==> src/rtl/writeback_unit.sv <==
// Writeback stage with integrated register file and retirement counter.
// The Memory-stage result is selected, captured into the Writeback stage,
// written to the register file, and counted as retired.
//
// Optional feature: define WB_BYPASS_EN to forward the Writeback-stage value
// onto op1/op2 when it targets the register being read.
//
// Ports:
//   clk, rst_n                 clock, asynchronous active-low reset
//   validM, isWb, isLd, isCall Memory-stage valid and control bits
//   rd                         destination register
//   aluResult, ldResult, pcM   candidate results and Memory-stage PC
//   stall, flush               hold / kill Writeback capture
//   rs1, rs2 -> op1, op2       combinational register reads
//   wbValid, wbRd, wbData      Writeback-stage contents (registered)
//   retired                    retired-instruction count (registered)
module writeback_unit #(
  parameter int unsigned DATA_W    = 32,
  parameter int unsigned REG_COUNT = 16
) (
  input  logic              clk,
  input  logic              rst_n,
  input  logic              validM,
  input  logic              isWb,
  input  logic              isLd,
  input  logic              isCall,
  input  logic [3:0]        rd,
  input  logic [DATA_W-1:0] aluResult,
  input  logic [DATA_W-1:0] ldResult,
  input  logic [DATA_W-1:0] pcM,
  input  logic              stall,
  input  logic              flush,
  input  logic [3:0]        rs1,
  input  logic [3:0]        rs2,
  output logic [DATA_W-1:0] op1,
  output logic [DATA_W-1:0] op2,
  output logic              wbValid,
  output logic [3:0]        wbRd,
  output logic [DATA_W-1:0] wbData,
  output logic [31:0]       retired
);

  localparam int unsigned IDX_W = 4;
  localparam int unsigned CNT_W = 32;

  logic [DATA_W-1:0] regfile [REG_COUNT];
  logic [DATA_W-1:0] result_c;

  // Result select: call return address beats load data beats ALU result.
  always_comb begin
    result_c = aluResult;
    if (isCall) begin
      result_c = pcM + DATA_W'(4);
    end else if (isLd) begin
      result_c = ldResult;
    end
  end

  // Writeback stage register; flush kills only the valid bit.
  always_ff @(posedge clk or negedge rst_n) begin
    if (!rst_n) begin
      wbValid <= 1'b0;
      wbRd    <= '0;
      wbData  <= '0;
    end else if (flush) begin
      wbValid <= 1'b0;
    end else if (!stall) begin
      wbValid <= validM & isWb;
      wbRd    <= rd;
      wbData  <= result_c;
    end
  end

  // An instruction retires when it leaves the stage (advanced or flushed).
  always_ff @(posedge clk or negedge rst_n) begin
    if (!rst_n) begin
      retired <= '0;
    end else if (wbValid && (!stall || flush)) begin
      retired <= retired + CNT_W'(1);
    end
  end

  // Register file write; repeated writes while stalled are harmless.
  always_ff @(posedge clk or negedge rst_n) begin
    if (!rst_n) begin
      for (int unsigned i = 0; i < REG_COUNT; i++) begin
        regfile[IDX_W'(i)] <= '0;
      end
    end else if (wbValid) begin
      regfile[wbRd] <= wbData;
    end
  end

  // Register reads, optionally forwarding the in-flight Writeback value.
  always_comb begin
`ifdef WB_BYPASS_EN
    op1 = (wbValid && (wbRd == rs1)) ? wbData : regfile[rs1];
    op2 = (wbValid && (wbRd == rs2)) ? wbData : regfile[rs2];
`else
    op1 = regfile[rs1];
    op2 = regfile[rs2];
`endif
  end

endmodule

==> config.mk <==
export PLATFORM = asap7
export DESIGN_NAME = writeback_unit
export DESIGN_NICKNAME = d
export VERILOG_FILES = /design/src/rtl/writeback_unit.sv
export SDC_FILE = /design/constraint.sdc
export NUM_CORES = 1
export LEC_CHECK = 0
export BUFFER_PORTS_ARGS = -buffer_cell BUFx2_ASAP7_75t_R
export CORE_MARGIN = 2
export CORE_UTILIZATION = 40
export CORNER = WC
export DETAILED_ROUTE_END_ITERATION = 10
export HOLD_SLACK_MARGIN = 2.0
export SYNTH_ARGS = -nofsm -noshare
export SYNTH_HDL_FRONTEND = slang
export SYNTH_SLANG_ARGS = --single-unit
==> constraint.sdc <==
# times in ps, capacitances in fF
create_clock -name clk -period 515 [get_ports clk]
set_input_delay 103 -clock clk [delete_from_list [all_inputs] [get_ports clk]]
set_output_delay 103 -clock clk [all_outputs]
set_load 1 [all_outputs]
==> Word-level counts from Yosys, hierarchy flattened <==
Cells that the tools add are included.
{ "totals": {"in_bits": 116, "output_inout_bits": 133, "register_bits": 581, "elab_cells": 51} }
{ "classes": {"eq_ne": 1, "reduce_logical": 5, "n_mux": 13, "addsub": 2, "n_bitwise": 6, "n_lt_le_gt_ge": 4} }
{ "op_table": {"columns": ["cell", "count"], "rows": [
  ["$bwmux W512", 1],
  ["$bmux W32 S4", 2],
  ["$mux W32", 7],
  ["$demux W32 S4", 1],
  ["$add A32 B1 Y32 const B", 1],
  ["$add A32 B3 Y32 const B", 1],
  ["$ge A5 B5 Y1 const B", 3],
  ["$not A4 Y5", 3],
  ["$lt A5 B1 Y1 const B", 1],
  ["$logic_and A1 B1 Y1", 2],
  ["$mux W1", 2],
  ["$ne A2 B1 Y1 const B", 1],
  ["$not A1 Y1", 2],
  ["$reduce_and A2 Y1", 1],
  ["$and A1 B1 Y1", 1],
  ["$logic_not A1 Y1", 1],
  ["$logic_or A1 B1 Y1", 1]
]} }

==> Longest topological paths before layout <==
Gate-level depths: netlist (run 1).
{ "logic_depth": {"depth_word": 6, "mapped_depth": 8, "mapped_depth_nobuf": 6} }

==> Worst setup path after synthesis (run 1) <==
No wires, ideal clock.
{ "synth_path": {"path_type": "input to output", "from": "input rs1[0]", "to": "output op1[25]", "t_required_ps": 412.0, "path_stages": 8, "n_path_buf": 3, "path_slack_ps": -35.4, "arrival_time_ps": 447.4, "cell_sequence": "BUFx2 BUFx2 BUFx2 NAND2x1 OA211x2 OR3x1 OA211x2 AO21x1"} }
{ "synth_via": {"elab_chain_len": 4} }
{ "synth_lines": {"columns": ["item", "line", "rtl"], "rows": [
  ["from (decl)", "33", "input logic [3:0] rs1,"],
  ["$not A4 Y5 (implied by the code)", "100", "op1 = regfile[rs1];"],
  ["$bmux W32 S4", "100", null],
  ["$mux W32 (implied by the code) (2 in a row)", "100", null],
  ["to (decl)", "35", "output logic [DATA_W-1:0] op1,"]
]} }
Every way passes these cells. The select of a mux whose other input is x is not followed.

==> Final worst setup path (run 1) <==
{ "layout_path": {"from": "register regfile[139] (netlist bit)", "to": "output op1[11]"} }
{ "layout_via": {"elab_chain_len": 3} }
{ "layout_lines": {"columns": ["item", "line", "rtl"], "rows": [
  ["from (decl)", "46", "logic [DATA_W-1:0] regfile [REG_COUNT];"],
  ["from (signal, indexed assignment)", "90", "regfile[wbRd] <= wbData;"],
  ["$bmux W32 S4", "100", null],
  ["$mux W32 (implied by the code) (2 in a row)", "100", null]
]} }
Every way passes these cells. The select of a mux whose other input is x is not followed.

==> summary.md, run 1 <==
| Metric | Value |
|---|---|
| Clock slew at reported path FFs | `~22 ps` |
| RR Startpoint | `retired[4]` |
| Worst Skew | `around 13 ps` |
| Design area | `roughly 620 um2` |
| Footprint of the multi-input gates | `between 200 and 300 um2` |
| Num ports | `roughly 250` |
| MaxCap Viol Count | `0` |
| Setup TNS | `-5409 ps` |
| Critical path class | `reg -> out` |
| Worst endpoint required time | `between 400 and 500 ps` |
| Initial core utilization | `40.3%` |
| Cell Pwr Density | `5910 nW/um2` |
| Max Freq | `1630 MHz` |
| Clk sinks | `581` |
| Antenna Cells | `0` |
| Storage cell area | `between 200 and 250 um2` |
| Final period util | `119%` |
| Primary FF master, synth | `DFFASRHQNx1` |
| Critical path buffers and inverters | `1` |
| Cells after DPL | `around 5.3k` |
| Final WS setup | `-99.6 ps` |
| Longest Clk Path Bufs | `3` |
| Leak Pwr | `about 6500 nW` |
| Worst reg-to-reg setup slack | `between 10 and 15 ps` |
| Max transition margin | `between 30% and 40%` |
| # rows | `around 140` |
| Hold WC Path Type | `in -> reg` |
| Largest net degree at the start of global routing | `63` |
| Congestion Overflow GR | `0` |
| Slew Viols, Final | `0` |
| Area after detailed placement | `601 um2` |
| R2R Path End | `retired[24]` |
| Die Width | `between 40 and 50 um` |
| Count leader, synth | `NAND2x1` |
| Wl on M2 | `~6300 um` |
| Worst slack at placement | `-80.6 ps` |
| Final net count | `just over 5k` |
| WP data arrival | `~510 ps` |
| Post-Syn Area | `~540 um2` |
| Worst VDD drop | `between 2 and 2.5 mV` |
| TritonCTS Buffers | `38` |
| Crit. Startpoint | `regfile[139]` |
| Antenna Nets Post-Route | `0` |
| Filler cell count | `just over 7k` |
| Drt total wl | `about 18000 um` |
| Power, Total | `about 3.7 mW` |
| Synth top cells by count | `NAND2x1 (700), OA21x2 (592), DFFASRHQNx1 (581)` |
| GPL Wtd Cong | `between 0.5 and 0.6` |
| Vias | `around 45k` |
| Fin cells | `approximately 5.4k` |
| Failing checks | `setup timing` |
| M3 WL post-DR | `8330 um` |
| Final core utilization | `approximately 47%` |
| Final Hold Vio Count | `0` |
| GR Util All Layers | `between 10% and 20%` |
| CTS root buffer | `BUFx8` |
| Slowest CP cell | `DFFASRHQNx1` |
| Synth unique cells | `31` |
| Register area share after synthesis | `about two fifths` |
| Outcome | `finished, violations left` |
| Most frequent cell on the critical path | `OA211x2` |
| Synth top area cells | `DFFASRHQNx1 (41%), NAND2x1 (11%), OA21x2 (11%), OA211x2 (9.9%), AO21x1 (7.6%)` |
| M4 wire len | `roughly 2600 um` |
| Via/cell ratio | `8.29` |
| Core Region | `between 1000 and 1500 um2` |
| Drt pass-1 iters | `4` |
| Crit-path max FO | `3` |
| RSZ-0062 raised after global routing | `true` |
| Worst Tran Pin Value | `roughly 190 ps` |
| WL per Instance | `between 3 and 4 um` |
| Largest area contributor in the netlist | `DFFASRHQNx1` |
| Top delay family on crit path | `compound AO/OA/AOI/OAI gates` |
| Layout area overhead | `16.0%` |
| Avg Inst Size Synth | `~0.13 um2` |
| Post-synth ARST share | `between 90% and 100%` |
| Post-route DRC | `0` |
| Die height | `about 41 um` |
| Hold_ws | `roughly 13 ps` |
| WHS Path Cells | `3` |
| Cell count after synthesis | `slightly above 4k` |
| Min Tclk post-route | `615 ps` |
| DP HPWL | `11900 um` |
| Register bit count reported by yosys | `581` |
| Htree depth | `2` |
| Die area | `between 1500 and 2000 um2` |
| Endpoint class of the critical path | `output pin` |
| Critical Path Max Stage Delay | `104 ps` |
| Path depth of the worst reg2reg path | `6` |
| Share of cells above drive strength 1 | `between 30 and 40%` |
| Hold EP | `wbValid` |
| Startpoint types | `flop` |
| I/O Buffers | `approximately 250` |
| Critical-path cell list | `NAND2x1, OA211x2, OR3x1, OA211x2, AO21x1, BUFx3` |
| Top cell type's share of synthesized area | `between 40% and 50%` |
| Clock Latency Late Sink | `143 ps` |
| Hold wc startpoint | `flush` |
| Number of global-route vias before repair | `between 30k and 40k` |
| Yosys warns | `1` |
| Initial detailed-routing violation count | `approximately 1.2k` |
| First-pass GRT wire length | `about 24000 um` |
| Final setup viols | `64` |
| CTS tree | `done` |
==> worst min-delay path, delay by kind of cell <==
family	cells	cell delay (ps)
buffers and inverters	2	43
and+or+nand+nor	1	32
==> power by group <==
group | internal, mW | total (mW) | switching, mW
Combinational | 0.775 | 1.42 | 0.637
Sequential | 1.21 | 1.41 | 0.200
Clock | 0.464 | 0.866 | 0.401
Total | 2.45 | 3.69 | 1.24
==> final cells by class <==
cell class,instances,area share [%]
multi-input cells,2820,44.0
flip-flops and latches,581,35.3
repair buffers,715,10.1
tie cells,581,4.07
inverters,339,2.43
clock buffers,60,2.31
well taps,338,1.58
clock inverters,9,0.226
==> worst max-delay path by stage <==
stage / to / slack (ps) / cells after the start
5_1_grt: op2[11] / -116 / 6
3_5_place_dp: op1[0] / -81 / 9
3_3_place_gp: op1[0] / -84 / 9
2_1_floorplan: retired[18] / -20 / 7
6_report: op1[11] / -100 / 6
4_1_cts: op1[11] / -109 / 6
==> cell usage in the layout (no fill, tap or decap), types with 46 or more instances in the layout <==
cell / instances
OA211x2: 458
DFFASRHQNx1: 581
BUFx6f: 104
NOR2x1: 138
INVx1: 319
OR3x1: 271
BUFx2: 468
BUFx3: 126
NAND2x1: 700
TIEHIx1: 581
AO21x1: 459
AND2x2: 46
OA21x2: 592
==> routing by layer <==
layer	GRT usage, %	vias to the layer above
M1	-	15400
M2	29.7	25900
M3	24.1	3587
M4	4.05	271
M5	1.30	4
M6	0	0
M7	0	-
==> cells by family (layout without fill, tap and decap cells) <==
family | after synthesis | in the layout | share of synthesized area (%)
DFF | 581 | 581 | 40.9
xor gates and xnor gates | 48 | 48 | 1.44
buffers and inverters | 727 | 1123 | 8.01
other | 1 | 581 | 0.00813
and+or+nand+nor | 1217 | 1217 | 19.9
AOI/OAI and AO/OA | 1555 | 1555 | 29.7
==> what timing repair did <==
action	CTS	global route
setup endpoints to repair	74	74
endpoints found under the hold margin	36	0
hold buffers	3	0
pin swaps	255	100
gates resized for setup	80	8
setup buffers	66	16
==> state kept, by name, indices dropped and copies added (netlist names) <==
register,count
wbRd,4
wbValid,1
retired,32
wbData,32
regfile,512
Note: power is estimated with default switching activity, not from simulation.
==> run 2: changes to the inputs <==
--- a/config.mk
+++ b/config.mk
@@ -9,6 +9,7 @@
 export CORE_MARGIN = 2
 export CORE_UTILIZATION = 40
 export CORNER = WC
+export CTS_BUF_LIST = BUFx4_ASAP7_75t_R
 export DETAILED_ROUTE_END_ITERATION = 10
 export HOLD_SLACK_MARGIN = 2.0
 export SYNTH_ARGS = -nofsm -noshare
==> summary.md, run 2 (synthesis gave the netlist of run 1 again) <==
| Metric | Value |
|---|---|
| Outcome | `finished, violations left (unchanged)` |
| Failing checks | `setup timing (unchanged)` |
| Slew Viols, Final | `0 (unchanged)` |
| Critical-path cell list | `NAND2x1, OA211x2, OR3x1, OA211x2, AO21x1, BUFx3 (unchanged)` |
| M3 Use GR | `24.4% (was 24.1%)` |
| Longest Clk Path Bufs | `3 (unchanged)` |
| Max transition margin | `40.1% (was 40.0%)` |
| CTS tree | `done (unchanged)` |
| GPL Wtd Cong | `0.587 (unchanged)` |
| Final setup viols | `64 (unchanged)` |
| Cell Pwr Density | `5830 nW/um2 (was 5910 nW/um2)` |
| Stages on the worst setup path | `6 (unchanged)` |
| Max reg flops | `512 (unchanged)` |
| Worst Tran Pin Value | `192 ps (about the same)` |
| Worst endpoint required time | `412 ps (about the same)` |
| Final net count | `5349 (was 5192)` |
| Worst Skew | `16.1 ps (was 12.8 ps)` |
| Htree depth | `3 (was 2)` |
| Drt total wl | `17800 um (was 17500 um)` |
| Worst reg-to-reg setup slack | `11 ps (was 12 ps)` |
| Number of global-route vias before repair | `37.6k (was 36.6k)` |
| Die Width | `40.7 um (unchanged)` |
| Switching share of power | `34.2% (was 33.5%)` |
| Path depth of the worst reg2reg path | `6 (unchanged)` |
| Antenna Nets Post-Route | `0 (unchanged)` |
| Internal | `2.43 mW (was 2.45 mW)` |
| Slowest CP cell | `DFFASRHQNx1 (unchanged)` |
| P_sw | `1.26 mW (was 1.24 mW)` |
| Via/cell ratio | `8.15 (was 8.29)` |
| Top delay family on crit path | `compound AO/OA/AOI/OAI gates (unchanged)` |
| WP data arrival | `555 ps (was 512 ps)` |
| RSZ-0062 raised after global routing | `true (unchanged)` |
| Final Hold Vio Count | `0 (unchanged)` |
| MaxCap Viol Count | `0 (unchanged)` |
| Commonest non-fill, non-tap cell in the layout | `NAND2x1 (unchanged)` |
| Congestion Overflow GR | `0 (unchanged)` |
| Most frequent cell on the critical path | `OA211x2 (unchanged)` |
| Share of cells above drive strength 1 | `41.6% (was 38.9%)` |
| CTS root buffer | `BUFx4 (was BUFx8)` |
| M4 wire len | `2710 um (was 2610 um)` |
| Min Tclk post-route | `658 ps (was 615 ps)` |
| Startpoint types | `flop (unchanged)` |
| WHS Path Cells | `5 (was 3)` |
| Clk sinks | `581 (unchanged)` |
| Routing usage on M2 | `29.6% (was 29.7%)` |
| Worst VDD drop | `1.88 mV (was 2.40 mV)` |
| TritonCTS Buffers | `107 (was 38)` |
| Hold WC Path Type | `in -> reg (unchanged)` |
| Endpoint class of the critical path | `output pin (unchanged)` |
| Critical Path Max Stage Delay | `108 ps (was 104 ps)` |
| Clock slew at reported path FFs | `29 ps (was 22 ps)` |
| Drt pass-1 iters | `4 (unchanged)` |
| Die area | `1660 um2 (unchanged)` |
| Num ports | `249 (unchanged)` |
| Vias | `46.0k (was 45.1k)` |
| Most used routing layer | `M2 (unchanged)` |
| Largest Register | `regfile (unchanged)` |
| Power, Total | `3.69 mW (about the same)` |
| Max Freq | `1520 MHz (was 1630 MHz)` |
| Setup TNS | `-7702 ps (was -5409 ps)` |
| Initial core utilization | `40.3% (unchanged)` |
| Layout area overhead | `17.8% (was 16.0%)` |
| Gate power share | `38.8% (was 38.4%)` |
| Routing usage on M4 | `4.61% (was 4.05%)` |
| I/O Buffers | `248 (unchanged)` |
| Filler cell count | `7159 (was 7088)` |
| Leak Pwr | `6520 nW (was 6460 nW)` |
| Crit-path max FO | `3 (unchanged)` |
| Wl on M2 | `6330 um (about the same)` |
| Core Region | `1330 um2 (unchanged)` |
| Post-route DRC | `0 (unchanged)` |
| Fin cells | `5651 (was 5443)` |
| Final WS setup | `-143 ps (was -99.6 ps)` |
| Clock share of power | `23.0% (was 23.4%)` |
| M3 WL post-DR | `8420 um (was 8330 um)` |
| Initial detailed-routing violation count | `1242 (was 1181)` |
| Sequential power share | `38.2% (about the same)` |
| Final period util | `128% (was 119%)` |
| WL per Instance | `3.14 um (was 3.22 um)` |
| Commonest non-fill, non-tap cells in the layout | `NAND2x1 (700), OA21x2 (592), DFFASRHQNx1 (581), TIEHIx1 (581), BUFx2 (540) (was NAND2x1 (700), OA21x2 (592), DFFASRHQNx1 (581), TIEHIx1 (581), BUFx2 (468))` |
| Antenna Cells | `0 (unchanged)` |
| Largest regs | `regfile x512, retired x32, wbData x32 (unchanged)` |
| Clock Latency Late Sink | `179 ps (was 143 ps)` |
| Cells after DPL | `5289 (unchanged)` |
| First-pass GRT wire length | `24800 um (was 24500 um)` |
| # rows | `135 (unchanged)` |
| GR Util All Layers | `12.3% (was 12.1%)` |
| Critical path class | `reg -> out (unchanged)` |
| Largest net degree at the start of global routing | `63 (unchanged)` |
| Die height | `40.7 um (unchanged)` |
| Critical path buffers and inverters | `1 (unchanged)` |
| DP HPWL | `11900 um (unchanged)` |
-- run 2: cell types whose count changed in the layout (fill, tap and decap cells not counted), moves of 2 or more --
cell	delta
INVx2	+31
BUFx16f	-33
BUFx4	+154
BUFx2	+72
BUFx10	-9
INVx4	+6
INVx8	-2
BUFx3	+3
INVx3	+8
INVx1	-16
BUFx8	-7
BUFx6f	+2
-- run 2: worst paths after layout --
check	startpoint	to
max in group asynchronous	rst_n	regfile[293]
worst max-delay path	regfile[139]	op1[11]
worst min register to register	wbData[8]	wbData[8]
worst min-delay path	aluResult[8]	wbData[8]
min in group asynchronous	rst_n	retired[12]
worst max register to register	retired[10]	retired[31]
-- run 2: final cells by class --
type	instances	area [um2]	share of cell area, %
clock inverters	35	2.27	0.359
well taps	338	9.86	1.55
flip-flops and latches	581	220	34.7
tie cells	581	25.4	4.01
repair buffers	803	69.7	11.0
clock buffers	154	15.7	2.48
inverters	339	15.7	2.47
multi-input cells	2820	275	43.4
-- run 2: stage by stage --
step | hold WS (ps) | instance area, um2 | setup slack (ps) | util [%]
6_report | 22.7 | 634 | -143 | 47.5
5_1_grt | 2.35 | 634 | -170 | 47.5
4_1_cts | 2.42 | 631 | -154 | 47.3
3_5_place_dp | 86.4 | 601 | -80.6 | 45.1
3_3_place_gp | 85.7 | 601 | -83.6 | 45.1
2_1_floorplan | 74.8 | 565 | -19.8 | -
-- run 2: power groups by stage --
stage / clock network [mW] / logic (mW) / registers (mW)
floorplan: 0 / 1.09 / 1.41
CTS: 0.850 / 1.41 / 1.41
global placement: 0 / 1.35 / 1.43
finish: 0.850 / 1.43 / 1.41
detailed placement: 0 / 1.36 / 1.43
global route: 0.895 / 1.50 / 1.43
-- run 2: repair_timing --
item | 4_1_cts | 5_1_grt
setup endpoints to repair | 93 | 94
setup buffers | 69 | 32
hold buffers | 68 | 5
pin swaps | 251 | 90
endpoints found under the hold margin | 66 | 5
-- run 2: metal layers --
layer | share of wire (%) | vias to the layer above
M1 | - | 15800
M2 | 36 | 26200
M3 | 47 | 3736
M4 | 15 | 300
M5 | 1.6 | 0
M6 | 0 | 0
M7 | 0 | -
-- run 2: worst reg2reg max path, stage by stage, from the launching register on --
cell         delay, ps
DFFASRHQNx1         96
OR4x2               77
OR5x1               72
OR5x1               71
OR3x2               66
OR4x1               67
XNOR2x1             22
==> run 3: changes to the inputs <==
--- a/config.mk
+++ b/config.mk
@@ -12,6 +12,7 @@
 export CTS_BUF_LIST = BUFx4_ASAP7_75t_R
 export DETAILED_ROUTE_END_ITERATION = 10
 export HOLD_SLACK_MARGIN = 2.0
+export SETUP_SLACK_MARGIN = 5.0
 export SYNTH_ARGS = -nofsm -noshare
 export SYNTH_HDL_FRONTEND = slang
 export SYNTH_SLANG_ARGS = --single-unit
==> summary.md, run 3 (synthesis gave the netlist of run 1 again) <==
| Metric | Value |
|---|---|
| DP HPWL | `12000 um (was 11900 um)` |
| Critical Path Max Stage Delay | `109 ps (was 108 ps)` |
| Min Tclk post-route | `660 ps (was 658 ps)` |
| CP endpoint | `op2[16] (was op1[11])` |
| WHS Path Cells | `5 (unchanged)` |
| Outcome | `finished, violations left (unchanged)` |
| Largest regs | `regfile x512, retired x32, wbData x32 (unchanged)` |
| Storage cell area | `220 um2 (unchanged)` |
| M3 WL post-DR | `8150 um (was 8420 um)` |
| Clock slew at reported path FFs | `27 ps (was 29 ps)` |
| CTS tree | `done (unchanged)` |
| Crit. Startpoint | `regfile[208] (was regfile[139])` |
| Final setup viols | `65 (was 64)` |
| Failing checks | `setup timing (unchanged)` |
| RSZ-0062 raised after global routing | `true (unchanged)` |
| # rows | `135 (unchanged)` |
| WP data arrival | `557 ps (was 555 ps)` |
| Final core utilization | `47.6% (was 47.5%)` |
| Path depth of the worst reg2reg path | `6 (unchanged)` |
| Hold WC Path Type | `in -> reg (unchanged)` |
| Final Hold Vio Count | `0 (unchanged)` |
| Share of cells above drive strength 1 | `41.9% (was 41.6%)` |
| TritonCTS Buffers | `109 (was 107)` |
| Largest net degree at the start of global routing | `55 (was 63)` |
| M4 wire len | `2830 um (was 2710 um)` |
| Layout area overhead | `17.9% (was 17.8%)` |
| Drt pass-1 iters | `4 (unchanged)` |
| I/O Buffers | `248 (unchanged)` |
| Congestion Overflow GR | `0 (unchanged)` |
| Largest Register | `regfile (unchanged)` |
| Worst Tran Pin Value | `246 ps (was 192 ps)` |
| Worst VDD drop | `1.88 mV (about the same)` |
| Worst Skew | `16.3 ps (was 16.1 ps)` |
| Die Width | `40.7 um (unchanged)` |
| Slew Viols, Final | `0 (unchanged)` |
| Vias | `46.4k (was 46.0k)` |
| Core Region | `1330 um2 (unchanged)` |
| Commonest non-fill, non-tap cell in the layout | `NAND2x1 (unchanged)` |
| WL per Instance | `3.11 um (was 3.14 um)` |
| Worst endpoint required time | `412 ps (about the same)` |
| CTS root buffer | `BUFx4 (unchanged)` |
| Post-route DRC | `0 (unchanged)` |
| Slowest CP cell | `DFFASRHQNx1 (unchanged)` |
| Worst reg-to-reg setup slack | `-0.4 ps (was 11 ps)` |
| Longest Clk Path Bufs | `3 (unchanged)` |
| Final net count | `5363 (was 5349)` |
| Footprint of the multi-input gates | `275 um2 (about the same)` |
| Die height | `40.7 um (unchanged)` |
| Htree depth | `3 (unchanged)` |
| Commonest non-fill, non-tap cells in the layout | `NAND2x1 (700), OA21x2 (592), DFFASRHQNx1 (581), TIEHIx1 (581), BUFx2 (540) (unchanged)` |
| Power, Total | `3.70 mW (was 3.69 mW)` |
| GPL Wtd Cong | `0.594 (was 0.587)` |
| RR Startpoint | `retired[10] (unchanged)` |
| Top delay family on crit path | `compound AO/OA/AOI/OAI gates (unchanged)` |
| Most frequent cell on the critical path | `OA211x2 (unchanged)` |
| Final WS setup | `-145 ps (was -143 ps)` |
| Critical path class | `reg -> out (unchanged)` |
| Filler cell count | `7126 (was 7159)` |
| Antenna Nets Post-Route | `0 (unchanged)` |
| GR Util All Layers | `12.2% (was 12.3%)` |
| Clk sinks | `581 (unchanged)` |
| Critical-path cell list | `NAND2x1, OA211x2, OR3x1, OA211x2, AO21x1, BUFx3 (unchanged)` |
| Num ports | `249 (unchanged)` |
| Endpoint class of the critical path | `output pin (unchanged)` |
| Initial core utilization | `40.3% (unchanged)` |
| Antenna Cells | `0 (unchanged)` |
| Cell Pwr Density | `5830 nW/um2 (about the same)` |
| Critical path buffers and inverters | `1 (unchanged)` |
| Via/cell ratio | `8.19 (was 8.15)` |
| Max transition margin | `23.3% (was 40.1%)` |
| First-pass GRT wire length | `24700 um (was 24800 um)` |
| Startpoint types | `flop (unchanged)` |
| Crit-path max FO | `3 (unchanged)` |
| Leak Pwr | `6550 nW (was 6520 nW)` |
| Final period util | `128% (about the same)` |
| Max Freq | `1520 MHz (about the same)` |
| Initial detailed-routing violation count | `1286 (was 1242)` |
| Die area | `1660 um2 (unchanged)` |
| Number of global-route vias before repair | `37.8k (was 37.6k)` |
| Clock Latency Late Sink | `186 ps (was 179 ps)` |
| Max reg flops | `512 (unchanged)` |
| MaxCap Viol Count | `0 (unchanged)` |
| Stages on the worst setup path | `6 (unchanged)` |
| Drt total wl | `17600 um (was 17800 um)` |
| Wl on M2 | `6280 um (was 6330 um)` |
| R2R Path End | `retired[31] (unchanged)` |
-- run 3: changes by cell type in the layout (fill, tap and decap cells not counted), moves of 7 or more --
cell | before | now
BUFx3 | 129 | 146
INVx2 | 45 | 64
BUFx4 | 154 | 146
INVx1 | 303 | 296
BUFx6f | 106 | 84
BUFx5 | 23 | 37
-- run 3: per-layer routing --
metal  global-route usage, %  vias up
M3                      23.6     3871
M2                      29.5    26400
M6                         0        0
M7                         0        -
M1                         -    15800
M5                      1.93        4
M4                      5.01      371
-- run 3: worst min path at each step --
stage                        from          to
detailed placement     wbData[13]  wbData[13]
floorplan                   rst_n  regfile[0]
global placement       wbData[13]  wbData[13]
CTS                 aluResult[15]  wbData[15]
finish              aluResult[13]  wbData[13]
global route        aluResult[13]  wbData[13]
-- run 3: repair_timing --
action	4_1_cts	5_1_grt
setup buffers	62	43
setup endpoints to repair	92	120
pin swaps	242	77
endpoints found under the hold margin	86	8
hold buffers	69	11
-- run 3: power breakdown --
part           internal [mW]  switching [mW]
clock network          0.418           0.434
registers               1.21           0.202
logic                  0.787           0.646
-- run 3: through the flow --
step | hold slack, ps | setup slack (ps) | TNS [ps] | cell area [um2] | cells
finish | 25.5 | -145 | -7888 | 635 | 5670
global route | 2.96 | -177 | -10153 | 635 | 5670
CTS | 2.08 | -157 | -9003 | 630 | 5616
detailed placement | 85.3 | -90.4 | -4503 | 601 | 5289
global placement | 84.3 | -88.6 | -4474 | 601 | 5289
floorplan | 74.8 | -19.8 | -54.6 | 565 | 4709
-- run 3: worst reg2reg max path: cells and delay by family, from the launching register on --
kind,cells,stage delay (ps)
xor+xnor,1,21
flops,1,98
simple gates,5,364
-- run 3: final cells by class --
cell class,instances,area share [%]
Multi-Input combinational cell,2820,43.3
Timing Repair Buffer,815,11.0
Tap cell,338,1.55
Clock inverter,50,0.517
Clock buffer,146,2.35
Sequential cell,581,34.7
Tie cell,581,4.00
Inverter,339,2.48
